--- config.mk ---
export PLATFORM = asap7
export DESIGN_NAME = ls1u_int_ctx_stack
export DESIGN_NICKNAME = d
export VERILOG_FILES = /design/src/rtl/ls1u_pkg.sv /design/src/rtl/ls1u_ctx_lifo.sv /design/src/rtl/ls1u_int_ctx_stack.sv
export SDC_FILE = /design/constraint.sdc
export NUM_CORES = 1
export LEC_CHECK = 0
export ABC_CLOCK_PERIOD_IN_PS = 410
export BUFFER_PORTS_ARGS = -buffer_cell BUFx2_ASAP7_75t_R
export CORE_MARGIN = 0.75
export CORE_UTILIZATION = 50
export CORNER = BC
export DETAILED_ROUTE_END_ITERATION = 6
export PLACE_DENSITY_LB_ADDON = 0.08
export SYNTH_ARGS = -nofsm -noshare
export SYNTH_HDL_FRONTEND = slang
export SYNTH_HIERARCHICAL = 1
export SYNTH_MINIMUM_KEEP_SIZE = 0
export SYNTH_SLANG_ARGS = --single-unit
--- constraint.sdc ---
# times in ps, capacitances in fF
create_clock -name clk -period 410 [get_ports clk]
set_input_delay 20.5 -clock clk [delete_from_list [all_inputs] [get_ports clk]]
set_output_delay 20.5 -clock clk [all_outputs]
set_load 1 [all_outputs]
--- src/rtl/ls1u_pkg.sv ---
// Shared LS1u definitions: XCR register map and interrupt-status bit layout.
package ls1u_pkg;

    localparam logic [2:0] XCR_IMASK  = 3'd0;
    localparam logic [2:0] XCR_VBASE0 = 3'd1;
    localparam logic [2:0] XCR_VBASE1 = 3'd2;
    localparam logic [2:0] XCR_VBASE2 = 3'd3;
    localparam logic [2:0] XCR_ISTAT  = 3'd4;
    localparam logic [2:0] XCR_ICUR   = 3'd5;
    localparam logic [2:0] XCR_IPEND  = 3'd6;

    localparam int ISTAT_OVF_BIT = 7;
    localparam int ISTAT_UNF_BIT = 6;

    // Channel number; value NCH (up to 8) is the "no ISR active" sentinel.
    typedef logic [3:0] ch_t;

    function automatic logic [7:0] istat_pack(input logic ovf, input logic unf,
                                              input logic [4:0] lvl);
        return {ovf, unf, 1'b0, lvl};
    endfunction

endpackage

--- src/rtl/ls1u_ctx_lifo.sv ---
// Context LIFO: DEPTH entries, pop has priority over push, top read is combinational.
module ls1u_ctx_lifo #(
    parameter int DEPTH = 4,
    parameter int W     = 52
) (
    input  logic         clk,
    input  logic         rst_n,
    input  logic         push,
    input  logic         pop,
    input  logic [W-1:0] wdata,
    output logic [W-1:0] top,
    output logic [4:0]   level,
    output logic         empty,
    output logic         full
);
    localparam int IW = (DEPTH > 1) ? $clog2(DEPTH) : 1;

    logic [W-1:0] mem [DEPTH];
    logic [4:0]   level_q, level_d;
    logic [4:0]   top_idx;
    logic         do_pop, do_push;

    assign empty   = (level_q == 5'd0);
    assign full    = (level_q == 5'(DEPTH));
    assign do_pop  = pop && !empty;
    assign do_push = push && !pop && !full;
    assign top_idx = level_q - 5'd1;

    always_comb begin
        level_d = level_q;
        if (do_pop)
            level_d = level_q - 5'd1;
        else if (do_push)
            level_d = level_q + 5'd1;
    end

    // Entries are not cleared on reset; an empty stack simply reads as zero.
    always_ff @(posedge clk or negedge rst_n) begin
        if (!rst_n)
            level_q <= 5'd0;
        else
            level_q <= level_d;
    end

    always_ff @(posedge clk) begin
        if (do_push)
            mem[level_q[IW-1:0]] <= wdata;
    end

    assign top   = empty ? '0 : mem[top_idx[IW-1:0]];
    assign level = level_q;

endmodule

--- src/rtl/ls1u_int_ctx_stack.sv ---
// Nested vectored interrupt controller for LS1u with a hardware context stack
// holding {return PC, data pointer, interrupted channel} per nesting level.
module ls1u_int_ctx_stack
    import ls1u_pkg::*;
#(
    parameter int NCH       = 8,
    parameter int DEPTH     = 4,
    parameter int AW        = 24,
    parameter int VEC_SHIFT = 4,
    parameter int SYNC      = 1
) (
    input  logic           clk,
    input  logic           rst_n,
    input  logic [NCH-1:0] irq,
    output logic           int_req,
    output logic [AW-1:0]  int_vec,
    input  logic           int_ack,
    input  logic [AW-1:0]  save_pc,
    input  logic [AW-1:0]  save_dp,
    input  logic           ret,
    output logic [AW-1:0]  ret_pc,
    output logic [AW-1:0]  ret_dp,
    output logic           in_isr,
    input  logic           xcr_cs,
    input  logic           xcr_we,
    input  logic [2:0]     xcr_a,
    input  logic [7:0]     xcr_wd,
    output logic [7:0]     xcr_rd
);
    localparam int W = 2*AW + 4;

    logic [NCH-1:0] irq_sync, pend;
    logic [NCH-1:0] mask_q, mask_d;
    logic [AW-1:0]  vbase_q, vbase_d;
    logic [AW-1:0]  int_vec_q, int_vec_d;
    ch_t            cur_ch_q, cur_ch_d, req_ch_q, sel, prev_ch;
    logic           int_req_q, int_req_d;
    logic           ovf_q, ovf_d, unf_q, unf_d;
    logic           prio_ok, eligible, do_push, do_pop, xcr_wr, stat_wr;
    logic [W-1:0]   top;
    logic [4:0]     level;
    logic           empty, full;

    generate
        if (SYNC != 0) begin : g_sync
            logic [NCH-1:0] s1_q, s2_q;
            always_ff @(posedge clk or negedge rst_n) begin
                if (!rst_n) begin
                    s1_q <= '0;
                    s2_q <= '0;
                end else begin
                    s1_q <= irq;
                    s2_q <= s1_q;
                end
            end
            assign irq_sync = s2_q;
        end else begin : g_nosync
            assign irq_sync = irq;
        end
    endgenerate

    assign pend = irq_sync & mask_q;

    always_comb begin
        sel = ch_t'(NCH);
        for (int i = NCH - 1; i >= 0; i--)
            if (pend[i]) sel = ch_t'(i);
    end

    // prio_ok without room on the stack is what raises OVF.
    assign prio_ok  = (pend != '0) && (sel < cur_ch_q);
    assign eligible = prio_ok && !full;
    assign do_pop   = ret && !empty;
    assign do_push  = int_ack && int_req_q && !ret;
    assign xcr_wr   = xcr_cs && xcr_we;
    assign stat_wr  = xcr_wr && (xcr_a == XCR_ISTAT);

    ls1u_ctx_lifo #(.DEPTH(DEPTH), .W(W)) u_lifo (
        .clk   (clk),
        .rst_n (rst_n),
        .push  (do_push),
        .pop   (ret),
        .wdata ({save_pc, save_dp, cur_ch_q}),
        .top   (top),
        .level (level),
        .empty (empty),
        .full  (full)
    );

    assign ret_pc  = top[W-1 -: AW];
    assign ret_dp  = top[AW+3 -: AW];
    assign prev_ch = top[3:0];

    always_comb begin
        mask_d    = mask_q;
        vbase_d   = vbase_q;
        cur_ch_d  = cur_ch_q;
        int_req_d = eligible && !do_push;
        int_vec_d = vbase_q + (AW'(sel) << VEC_SHIFT);
        ovf_d     = (ovf_q && !(stat_wr && xcr_wd[ISTAT_OVF_BIT])) || (prio_ok && full);
        unf_d     = (unf_q && !(stat_wr && xcr_wd[ISTAT_UNF_BIT])) || (ret && empty);
        if (xcr_wr && xcr_a == XCR_IMASK)
            mask_d = xcr_wd[NCH-1:0];
        for (int b = 0; b < AW; b++)
            if (xcr_wr && b / 8 < 3 && int'(xcr_a) == b / 8 + int'(XCR_VBASE0))
                vbase_d[b] = xcr_wd[b % 8];
        if (do_pop)
            cur_ch_d = prev_ch;
        else if (do_push)
            cur_ch_d = req_ch_q;
    end

    always_ff @(posedge clk or negedge rst_n) begin
        if (!rst_n) begin
            mask_q    <= '0;
            vbase_q   <= '0;
            cur_ch_q  <= ch_t'(NCH);
            req_ch_q  <= ch_t'(NCH);
            int_req_q <= 1'b0;
            int_vec_q <= '0;
            ovf_q     <= 1'b0;
            unf_q     <= 1'b0;
        end else begin
            mask_q    <= mask_d;
            vbase_q   <= vbase_d;
            cur_ch_q  <= cur_ch_d;
            req_ch_q  <= sel;
            int_req_q <= int_req_d;
            int_vec_q <= int_vec_d;
            ovf_q     <= ovf_d;
            unf_q     <= unf_d;
        end
    end

    always_comb begin
        xcr_rd = 8'h00;
        case (xcr_a)
            XCR_IMASK: xcr_rd = 8'(mask_q);
            XCR_VBASE0, XCR_VBASE1, XCR_VBASE2: begin
                for (int b = 0; b < AW; b++)
                    if (b / 8 + int'(XCR_VBASE0) == int'(xcr_a))
                        xcr_rd[b % 8] = vbase_q[b];
            end
            XCR_ISTAT: xcr_rd = istat_pack(ovf_q, unf_q, level);
            XCR_ICUR:  xcr_rd = 8'(cur_ch_q);
            XCR_IPEND: xcr_rd = 8'(pend);
            default:   xcr_rd = 8'h00;
        endcase
    end

    assign int_req = int_req_q;
    assign int_vec = int_vec_q;
    assign in_isr  = !empty;

endmodule

==> metrics list, run 1 <==
- Layout overhead on the synthesized area: 21.2%
- Hold timing on the final database bottoms out at a slack of -1.52 ps.
- Hold Buf Count CTS: 323
- The repair_antennas step left the layout with diodes totalling 0.
- Most used cells in the layout excluding fill and tap cells: 496 x BUFx2, 208 x DFFHQNx1, 190 x AO21x1, 181 x NOR2x1, 170 x INVx1
* Die area: roughly 480 um2
- Placed cell count: 1,828
- Most used flip-flop cell after synthesis: DFFHQNx1
- Number of nets with antenna violations after detailed routing: 0
- The number of hold-slack violations in the final timing report came to 1.
* Total power per unit cell area: between 20,000 and 25,000 nW/um2
* Chip width: 21.9 um
- Remaining global-route overflow: 0
* Share of async-settable or async-resettable flops after synthesis: approximately 30%
- Largest fanout on the critical path: 44
- Drt first pass iters: 4
- Post-layout min period: between 300 and 400 ps
* Core box area: 411 um2
- Total routed wirelength: 4.43 mm
* FMAX: approximately 2800 MHz
- Total routed wire length on the M2 layer: roughly 1.8 mm
- Average wire length per cell after detail routing: ~2.0 um
* Data required time at the worst endpoint: 390 ps
* Worst vdd rail ir drop: roughly 0.0066 V
- Fin crit share: between 80% and 90%
- Gate count of the mapped netlist: roughly 1.5k
* Drc violations: 0
- Final weighted congestion in routability-driven placement: between 0.5 and 0.6
* Unique cell type count in the Yosys netlist: 45
* Post-route worst setup slack: 51.7 ps
* Vertical die dimension: approximately 22 um
* Fraction of final layout cells sized beyond drive strength 1: a little over two fifths
- Category of the worst setup path capture point: output port
* Seq/Total Area, Yosys: 45.4%
- Via count: 15.2k
* Critical setup path kind: flip-flop to output port
- Gates resized, CTS repair: 0
- Averaged over all synthesized cells, the footprint is about 0.13 um2.
- The HPWL after detailed placement is 2.64 mm.
* DRC marker count from the first detailed-route iteration: around 310
* Clock transition at path regs: approximately 12 ps
- The library cell used most frequently in the layout, excluding fill and tap cells, is BUFx2.
- Detailed routing placed a total of 2.07 mm of wire on M3.
* Maximum buffer depth of the clock tree: 3
* Root Buffer: BUFx4
* Least-Margin Pin Slew: around 240 ps
- At the worst endpoint, the arrival time is 338 ps.
- Wire length of the first global-routing pass: 7.01 mm
- The floorplan has 75 rows.
- STA classifies the critical path startpoint as a flip-flop.
* Number of pins exceeding their max-slew limit in the final report: 0
* Worst setup skew after layout: 5.73 ps
- TritonCTS clock tree: built
- The H-tree generated during clock tree synthesis spans 2 levels.
* Clock Latency Late Sink: between 70 and 80 ps
* Final Net Count: ~2.1k
- 155 I/O pins were placed.
* Synthesis-stage register bit count: slightly below 300
- Utilization of the core after routing: 61.1%
- Leakage power figure: roughly 140 nW
* Setup slack after placement: between 80 and 90 ps
- Number of warning messages in the yosys log: 33
* Port bufs: between 150 and 200
- Min-Delay Path Class: primary input to async pin
* Netlist area before placement: 207 um2
- Count of final setup violators: 0
* M4 wire len: around 400 um
- RSZ-0062 raised after global routing: false
* Initial Util: between 50% and 60%
- GR Util All Layers: between 10% and 20%
- Violated checks: hold timing
- The tool flagged a number of max-cap violations equal to 0.
- Number of global-route vias before repair: 14.0k
- Worst slew margin: 23.9%
- Routed via count divided by cell count: slightly below 7
* Number of buffers inserted during clock tree synthesis: 36
- The flow ran to the end, but the final reports show violations.
- Largest net degree at the start of global routing: between 90 and 100
* Setup TNS after final layout: 0 ps
* Final cell count without fillers: between 2k and 2.5k
* CTS sink count: approximately 300
- Buffers added to address setup during post-CTS repair amount to 0.
[layer usage]
metal  track usage, %  vias to the layer above
M6                  0                        0
M7                  0                        -
M2               27.6                     8183
M4               2.55                      165
M3               21.6                      784
M1                  -                     6042
M5               2.93                        2
[registers in the layout, indices dropped and copies added (netlist names), 5 cells and up]
name,count
u_lifo/mem,208
vbase_q,24
g_sync.s2_q,8
g_sync.s1_q,8
mask_q,8
u_lifo/level,5
int_vec,24
[critical path, stage by stage (launching register included)]
cell	delay [ps]
DFFASRHQNx1	62
INVx3	13
OR5x1	69
BUFx3	52
OA21x2	30
BUFx2	15
[synth_stat cells (3+ instances only)]
library cell | count | share of area [%]
AND2x2 | 13 | 0.55
AND3x1 | 5 | 0.21
AND4x1 | 13 | 0.64
AO21x1 | 190 | 8.0
AO21x2 | 49 | 2.4
AO221x1 | 3 | 0.21
AOI211x1 | 5 | 0.42
AOI21x1 | 54 | 3.0
BUFx2 | 61 | 2.1
BUFx3 | 44 | 1.9
BUFx6f | 13 | 0.91
DFFASRHQNx1 | 88 | 16
DFFHQNx1 | 208 | 29
INVx1 | 169 | 3.6
NAND2x1 | 135 | 5.7
NOR2x1 | 181 | 7.6
OA211x2 | 112 | 6.3
OA21x2 | 80 | 3.9
OA22x2 | 8 | 0.56
OA31x2 | 3 | 0.32
OA33x2 | 3 | 0.21
OAI21x1 | 5 | 0.28
OAI22x1 | 7 | 0.49
OR2x2 | 9 | 0.38
OR3x1 | 26 | 1.1
OR4x1 | 9 | 0.44
OR5x1 | 6 | 0.34
XNOR2x2 | 6 | 0.46
XOR2x1 | 8 | 0.68
XOR2x2 | 8 | 0.62
[area by class of cell]
| cell class | count | area, um2 |
|---|---|---|
| Multi-Input combinational cell | 951 | 95.3 |
| Clock inverter | 1 | 0.0437 |
| Tie cell | 88 | 3.85 |
| Inverter | 173 | 7.65 |
| Sequential cell | 296 | 94.0 |
| Tap cell | 150 | 4.37 |
| Fill cell | 2258 | 160 |
| Timing Repair Buffer | 496 | 37.0 |
| Clock buffer | 64 | 9.04 |
[final timing paths]
path / start / endpoint / slack, ps / cells after the start
worst max register to register: mask_q[2] / int_vec[16] / 80 / 11
worst min-delay path: rst_n / int_vec[6] / -2 / 3
worst max-delay path: u_lifo/level[2] / ret_dp[15] / 52 / 5
max in group asynchronous: rst_n / cur_ch_q[3] / 310 / 3
worst min register to register: g_sync.s1_q[4] / g_sync.s2_q[4] / 30 / 1
min in group clk: xcr_wd[3] / vbase_q[11] / 6 / 5
[logic make-up (layout without fill, tap and decap cells)]
| kind of cell | Yosys count | after routing | share of synthesized area (%) |
|---|---|---|---|
| flip-flops | 296 | 296 | 45.4 |
| XOR/XNOR | 22 | 22 | 1.76 |
| AO/OA/AOI/OAI | 524 | 524 | 26.6 |
| adder cells (fa/ha/maj) | 2 | 2 | 0.162 |
| AND/OR/NAND/NOR | 403 | 403 | 17.4 |
| buffers and inverters | 292 | 734 | 8.67 |
| other | 2 | 88 | 0.0422 |
[where the power goes]
group,switching (mW),leakage [nW],internal [mW]
Combinational,1.10,88.3,1.60
Sequential,0.420,41.6,1.94
Clock,0.392,7.49,0.535
Total,1.91,137,4.08
[metrics by stage]
step / power, mW / area [um2]
2_1_floorplan: 4.49 / 211
3_3_place_gp: 4.91 / 218
3_5_place_dp: 4.92 / 218
4_1_cts: 6.01 / 251
5_1_grt: 6.21 / 251
6_report: 5.99 / 251
(Power assumes the default switching activity.)
==> inputs of run 2 (changes only) <==
--- a/config.mk
+++ b/config.mk
@@ -6,7 +6,7 @@
 export NUM_CORES = 1
 export LEC_CHECK = 0
 export ABC_CLOCK_PERIOD_IN_PS = 410
-export BUFFER_PORTS_ARGS = -buffer_cell BUFx2_ASAP7_75t_R
+export BUFFER_PORTS_ARGS = -buffer_cell BUFx3_ASAP7_75t_R
 export CORE_MARGIN = 0.75
 export CORE_UTILIZATION = 50
 export CORNER = BC
==> metrics list, run 2 (synthesis gave the netlist of run 1 again) <==
- Area after detailed placement: 221 um2 (+1.0%)
* Core Rows: 75 (unchanged)
- Number of pins exceeding their max-slew limit in the final report: 0 (unchanged)
- The flip-flop count of the largest register after layout was 208 (unchanged).
* Setup TNS after final layout: 0 ps (unchanged)
- The highest cell delay on the worst timing path came to 60 ps (-9 ps).
- The post-detailed-route count of antenna-violating nets was 0 (unchanged).
* Largest net degree at the start of global routing: 141 (+42%)
- The final worst-path cycle share is 86.6% (-0.84 points).
- Chip width: 21.9 um (unchanged)
- Average wire length per cell after detail routing: 1.97 um (-1.1%)
- Post-route worst setup slack: 55.1 ps (+3.43 ps)
- The clock tree skew after final layout is 6.28 ps (+0.549 ps).
* CTS sink count: 296 (unchanged)
* Category of the worst setup path capture point: output port
* Maximum buffer depth of the clock tree: 3 (unchanged)
- Clock Latency Late Sink: 75 ps (+2 ps)
- In the layout the commonest cells are 354 x BUFx2, 208 x DFFHQNx1, 190 x AO21x1, 181 x NOR2x1, 171 x INVx1.
- The critical path goes through BUFx6f, NAND2x1, OA211x2, OA21x2, BUFx3.
* Least-Margin Pin Slew: 252 ps (+8.90 ps)
- Total routed wirelength: 4.41 mm (-0.41%)
- The final critical path time including I/O delays and setup came to 355 ps (-3.43 ps).
- The total number of H-tree levels was 2 (unchanged).
- The sequential cell area in the final layout came to 94.0 um2 (unchanged).
- RSZ-0062 raised after global routing: false
- The worst-case register-to-register setup slack came to 79 ps (about the same).
* Total power draw: 6.13 mW (+2.3%)
- The cell count after placement was 1,827 (-0.055%).
* Max Cap Violations: 0 (unchanged)
- Final cell area excluding filler cells: 255 um2 (+1.4%)
- Via count: 15.2k (+0.28%)
- Initial Util: 50.4% (unchanged)
* Worst path buffer plus inverter count: 2 (-1)
- The detailed router's first-iteration violation count was 327 (+6.2%).
- The max-slew headroom at the worst pin is 21.1% (-2.8 points).
- The total of buffers placed on input and output ports was 154 (unchanged).
- The static leakage was 142 nW (+3.2%).
- Routed via count divided by cell count: 6.81 (-0.40%)
- FMAX: 2820 MHz (+0.97%)
- Drc violations: 0 (unchanged)
- Final cell count without fillers: 2,234 (+0.68%)
- Clock transition at path regs: 12 ps (about the same)
- Leaving out fill and tap cells, the most frequent cell in the layout is BUFx2.
- The placer congestion estimate came to 0.595 (+4.6%).
- The aggregate global routing overflow is 0 (unchanged).
- Area used by multi-input combinational logic: 95.3 um2 (unchanged)
* TritonCTS clock tree: built
- The number of optimization iterations in the first detailed-route pass came to 4 (unchanged).
* Critical path data arrival time: 334 ps (-3 ps)
- GR Util All Layers: 11.1% (about the same)
- Wire length of the first global-routing pass: 7.03 mm (+0.20%)
- The power per standard cell area was 24,000 nW/um2 (+0.82%).
* Slowest stage cell, crit path: DFFASRHQNx1
- Die area: 478 um2 (unchanged)
- Outcome: finished, final reports clean
- The endpoint identified for the worst register-to-register timing path is int_vec[16].
- HPWL reported at the end of detailed placement: 2.64 mm (+0.12%)
- The worst setup path is launched from a flip-flop.
- Number of placed I/O pins: 155 (unchanged)
* Post-CTS setup buffers: 0 (unchanged)
- The largest driver fanout on the critical path came to 140 (+220%).
* Critical setup path kind: flip-flop to output port
- The fill cell instance count of the final layout is 2,232 (-1.2%).
* Data required time at the worst endpoint: 390 ps (about the same)
- The setup-violating endpoint count in the final report was 0 (unchanged).
- The worst hold path belongs to the class primary input to async pin.
- The number of hold-slack violations in the final timing report is 0 (-1).
* Final Net Count: 2,131 (+0.71%)
* Root Buffer: BUFx4
- The core area is 411 um2 (unchanged).
- Vertical die dimension: 21.9 um (unchanged)
- The via count of the first global-routing pass came to 14.2k (+1.9%).
- Launch point of the worst reg-to-reg path: mask_q[2]
- The total clock buffers created by CTS is 37 (+2.8%).
- Diode insertion count for antenna repair: 0 (unchanged)
* CP top delay family: flip-flops
* Layout overhead on the synthesized area: 23.0%
* Fraction of final layout cells sized beyond drive strength 1: 42.4% (+0.37 points)
* Worst vdd rail ir drop: 0.00810 V (+24%)
- Setup slack after placement: 86.4 ps (-0.620 ps)
* Depth of the worst register-to-register path: 11 (unchanged)
[run 2: cell types whose count changed in the layout (fill, tap and decap cells not counted)]
cell / delta
INVx3: +4
BUFx4: +1
BUFx4f: -2
BUFx24: +2
BUFx3: +156
INVx1: +1
BUFx8: -1
BUFx6f: -4
BUFx2: -142
[run 2: timing repair]
action | CTS | global route
hold endpoints to repair | 330 | 8
hold buffers | 337 | 4
resized for setup | 0 | 0
[run 2: worst register-to-register path: stages (launching register included)]
cell and delay (ps):
DFFASRHQNx1 54, OR2x2 24, OA211x2 21, AO22x2 21, AND2x2 18, FAx1 22
OA21x2 25, OA21x2 16, OA33x2 29, OR3x1 29, OR4x1 29, XOR2x2 25
[run 2: cell type report]
cell class              instances  area share (%)
inverters                     173            3.00
repair buffers                510            15.8
multi-input cells             951            37.4
flip-flops and latches        296            36.9
tie cells                      88            1.51
clock buffers                  60            3.51
clock inverters                 6           0.149
well taps                     150            1.72
[run 2: worst max-delay path by stage]
| stage | to | slack (ps) | depth (start not counted) | from |
|---|---|---|---|---|
| global placement | int_vec[16] | 89 | 11 | mask_q[2] |
| CTS | ret_pc[8] | 79 | 5 | u_lifo/level[2] |
| finish | ret_dp[17] | 55 | 5 | u_lifo/level[1] |
| global route | ret_pc[7] | 46 | 5 | u_lifo/level[1] |
| floorplan | int_vec[16] | 92 | 12 | mask_q[2] |
| detailed placement | int_vec[16] | 86 | 11 | mask_q[2] |
[run 2: where the power goes]
group / switching, mW / total [mW] / internal, mW
Clock: 0.401 / 0.948 / 0.547
Sequential: 0.422 / 2.36 / 1.94
Combinational: 1.11 / 2.82 / 1.71
[run 2: stage by stage]
step           utilization (%)  hold WS, ps
2_1_floorplan                -        -5.29
3_3_place_gp              53.7         20.8
3_5_place_dp              53.7         20.8
4_1_cts                   61.9       0.0714
5_1_grt                   62.0        0.684
6_report                  62.0         1.51
[run 2: metal layers]
| layer | GRT usage (%) | routed length [um] | part of all wire, % | up-vias |
|---|---|---|---|---|
| M1 | - | - | - | 6071 |
| M2 | 27.0 | 1800 | 41 | 8163 |
| M3 | 21.8 | 2080 | 47 | 808 |
| M4 | 3.22 | 397 | 9.0 | 176 |
| M5 | 2.56 | 134 | 3.0 | 0 |
| M6 | 0 | 0 | 0 | 0 |
| M7 | 0 | 0 | 0 | - |
==> inputs of run 3 (changes only) <==
--- a/config.mk
+++ b/config.mk
@@ -8,7 +8,7 @@
 export ABC_CLOCK_PERIOD_IN_PS = 410
 export BUFFER_PORTS_ARGS = -buffer_cell BUFx3_ASAP7_75t_R
 export CORE_MARGIN = 0.75
-export CORE_UTILIZATION = 50
+export CORE_UTILIZATION = 60
 export CORNER = BC
 export DETAILED_ROUTE_END_ITERATION = 6
 export PLACE_DENSITY_LB_ADDON = 0.08
==> metrics list, run 3 (synthesis gave the netlist of run 1 again) <==
- Highest cell delay on the worst timing path: 55 ps (-5 ps)
* Clock Latency Late Sink: 70 ps (-6 ps)
- Setup repair after global routing left no endpoint under its margin.
* CP top delay family: flip-flops
- Utilization of the core after routing: 73.0% (+11 points)
- Worst hold start: save_dp[16]
- The pin slew with the least headroom to its limit came to 333 ps (+80.7 ps).
* Fraction of final layout cells sized beyond drive strength 1: 40.7% (-1.7 points)
- The aggregate global routing overflow is 0 (unchanged).
- The worst-case setup margin in the final layout was 30.1 ps (-25.0 ps).
- Number of placed I/O pins: 155 (unchanged)
- The per-cell via count in the routed design came to 6.99 (+2.7%).
- The die footprint was 403 um2 (-16%).
- Chip width: 20.1 um (-8.1%)
* Area used by multi-input combinational logic: 95.3 um2 (unchanged)
- Worst setup SP type: flip-flop
* Average wire length per cell after detail routing: 1.95 um (-1.1%)
* Diode insertion count for antenna repair: 0 (unchanged)
- The total clock buffers created by CTS came to 36 (-2.7%).
* Core box area: 341 um2 (-17%)
- The max-slew headroom at the worst pin was -4.11% (-25 points).
* Depth of the worst register-to-register path: 6 (-5)
* Placed cell count: 1,815 (-0.66%)
- Number of global-route vias before repair: 14.1k (-1.4%)
- Layout overhead on the synthesized area: 20.2%
* Reg-to-reg setup timing slack: 36 ps (-43 ps)
- Post-CTS setup buffers: 0 (unchanged)
- The clock-pin transition on the worst setup and hold timing paths is 12 ps (about the same).
* Outcome: complete, but fails checks
- The largest driver fanout on the critical path is 152 (+8.6%).
- The number of rows in the core area is 68 (-9.3%).
- Setup TNS after final layout: 0 ps (unchanged)
* Total power per unit cell area: 24,300 nW/um2 (+0.93%)
- Number of nets with antenna violations after detailed routing: 0 (unchanged)
- Final Net Count: 2,076 (-2.6%)
- Most used cells in the layout excluding fill and tap cells: 297 x BUFx2, 208 x DFFHQNx1, 190 x AO21x1, 181 x NOR2x1, 169 x INVx1
- Hold Buf Count CTS: 278 (-18%)
- Vertical die dimension: 20.1 um (-8.1%)
- The overall routed net length was 4.21 mm (-4.4%).
- The global-route total usage across every layer is 12.5% (+1.4 points).
- The flip-flop count of the largest register after layout came to 208 (unchanged).
- The count of maximum capacitance violations came to 0 (unchanged).
- Initial Util: 60.8% (+10 points)
- Leaving out fill and tap cells, the most frequent cell in the layout is BUFx2.
- The fill cell instance count of the final layout was 1,805 (-19%).
- HPWL reported at the end of detailed placement: 2.52 mm (-4.6%)
- The final reports fail on slew limit.
- The required time of the worst setup path is 390 ps (about the same).
- Wire length of the first global-routing pass: 6.79 mm (-3.4%)
* Category of the worst setup path capture point: output port
- For hold timing, the worst endpoint is u_lifo/mem[1][20].
- The highest clock rate is 2630 MHz (-6.6%).
- The clock tree skew after final layout was 4.79 ps (-1.50 ps).
- Port bufs: 154 (unchanged)
- The number of clock sinks seen by CTS is 296 (unchanged).
- TritonCTS built the clock tree.
* Worst path buffer plus inverter count: 2 (unchanged)
* Area after detailed placement: 220 um2 (-0.21%)
* H-tree depth reported by CTS: 2 (unchanged)
- Reg-to-Reg End: u_lifo/mem[1][14]
- The total number of vias is 15.1k (-0.84%).
- The final worst-path cycle share came to 92.7% (+6.1 points).
* Leakage power figure: 138 nW (-2.5%)
- Final weighted congestion in routability-driven placement: 0.583 (-1.9%)
- The final non-filler cell total is 2,158 (-3.4%).
* Drt first pass iters: 5 (+1)
* Min-Delay Path Class: primary input to flip-flop
- Worst vdd rail ir drop: 0.00932 V (+15%)
* Setup slack after placement: 85.4 ps (-0.923 ps)
- Final cell area excluding filler cells: 249 um2 (-2.3%)
* Gates resized, CTS repair: 0 (unchanged)
- The endpoint arrival time on the critical path came to 359 ps (+25 ps).
- The number of cells on the critical path was 5 (unchanged).
- The detailed router's first-iteration violation count was 424 (+30%).
* Critical setup path kind: flip-flop to output port
- Footprint of the flip-flops and latches: 94.0 um2 (unchanged)
* Post-layout min period: 380 ps (+25.0 ps)
- The max-slew violation total from the final report came to 33 (+33).
- Count of final setup violators: 0 (unchanged)
* Root Buffer: BUFx4
- The number of hold-slack violations in the final timing report is 0 (unchanged).
- Maximum buffer depth of the clock tree: 3 (unchanged)
- Among all stages on the critical path, the largest delay is contributed by DFFASRHQNx1.
- The maximum number of pins on one net before global-route repair is 153 (+8.5%).
* Hold path depth: 5
* Cells along the critical path: BUFx6f, NAND2x1, OA211x2, OA21x2, BUFx3
- Drc violations: 0 (unchanged)
- The startpoint identified for the worst register-to-register timing path is u_lifo/level[1].
run 3: cell types whose count changed in the layout (fill, tap and decap cells not counted), sizes merged:
cell  delta
BUF     -57
INV      -5
run 3: layout make-up:
cell class                      count  area share [%]
Clock inverter                      1          0.0293
Sequential cell                   296            37.7
Multi-Input combinational cell    951            38.3
Tap cell                          136            1.59
Tie cell                           88            1.55
Timing Repair Buffer              456            14.5
Inverter                          173            3.07
Clock buffer                       57            3.24
run 3: per-stage QoR:
stage | hold WS, ps | total power, mW
final | 3.48 | 6.05
after global routing | 0.0897 | 6.24
after CTS | 0.114 | 6.02
after detailed placement | 20.7 | 5.02
after global placement | 20.7 | 5.00
after floorplan | -5.29 | 4.49
run 3: worst min-delay path, delay by kind of cell:
kind	cells	cell delay, ps
compound gates	1	15
buf+inv	4	48
run 3: how the worst max path moves through the flow:
stage	to	startpoint	slack (ps)
final	ret_pc[16]	u_lifo/level[1]	30
after global routing	ret_pc[9]	u_lifo/level[1]	38
after CTS	int_vec[16]	mask_q[2]	80
after detailed placement	int_vec[16]	mask_q[2]	85
after global placement	int_vec[16]	mask_q[2]	90
after floorplan	int_vec[16]	mask_q[2]	92
run 3: routing by layer:
layer,global-route usage [%],routed length [um],up-vias
M1,-,-,5955
M2,30.7,1580,8050
M3,25.2,2040,942
M4,2.73,474,143
M5,2.49,114,0
M6,0,0,0
M7,0,0,-
run 3: report_power, final:
group          total, mW  internal [mW]  switching [mW]
registers           2.37           1.94           0.425
logic               2.82           1.71            1.11
clock network      0.857          0.478           0.379
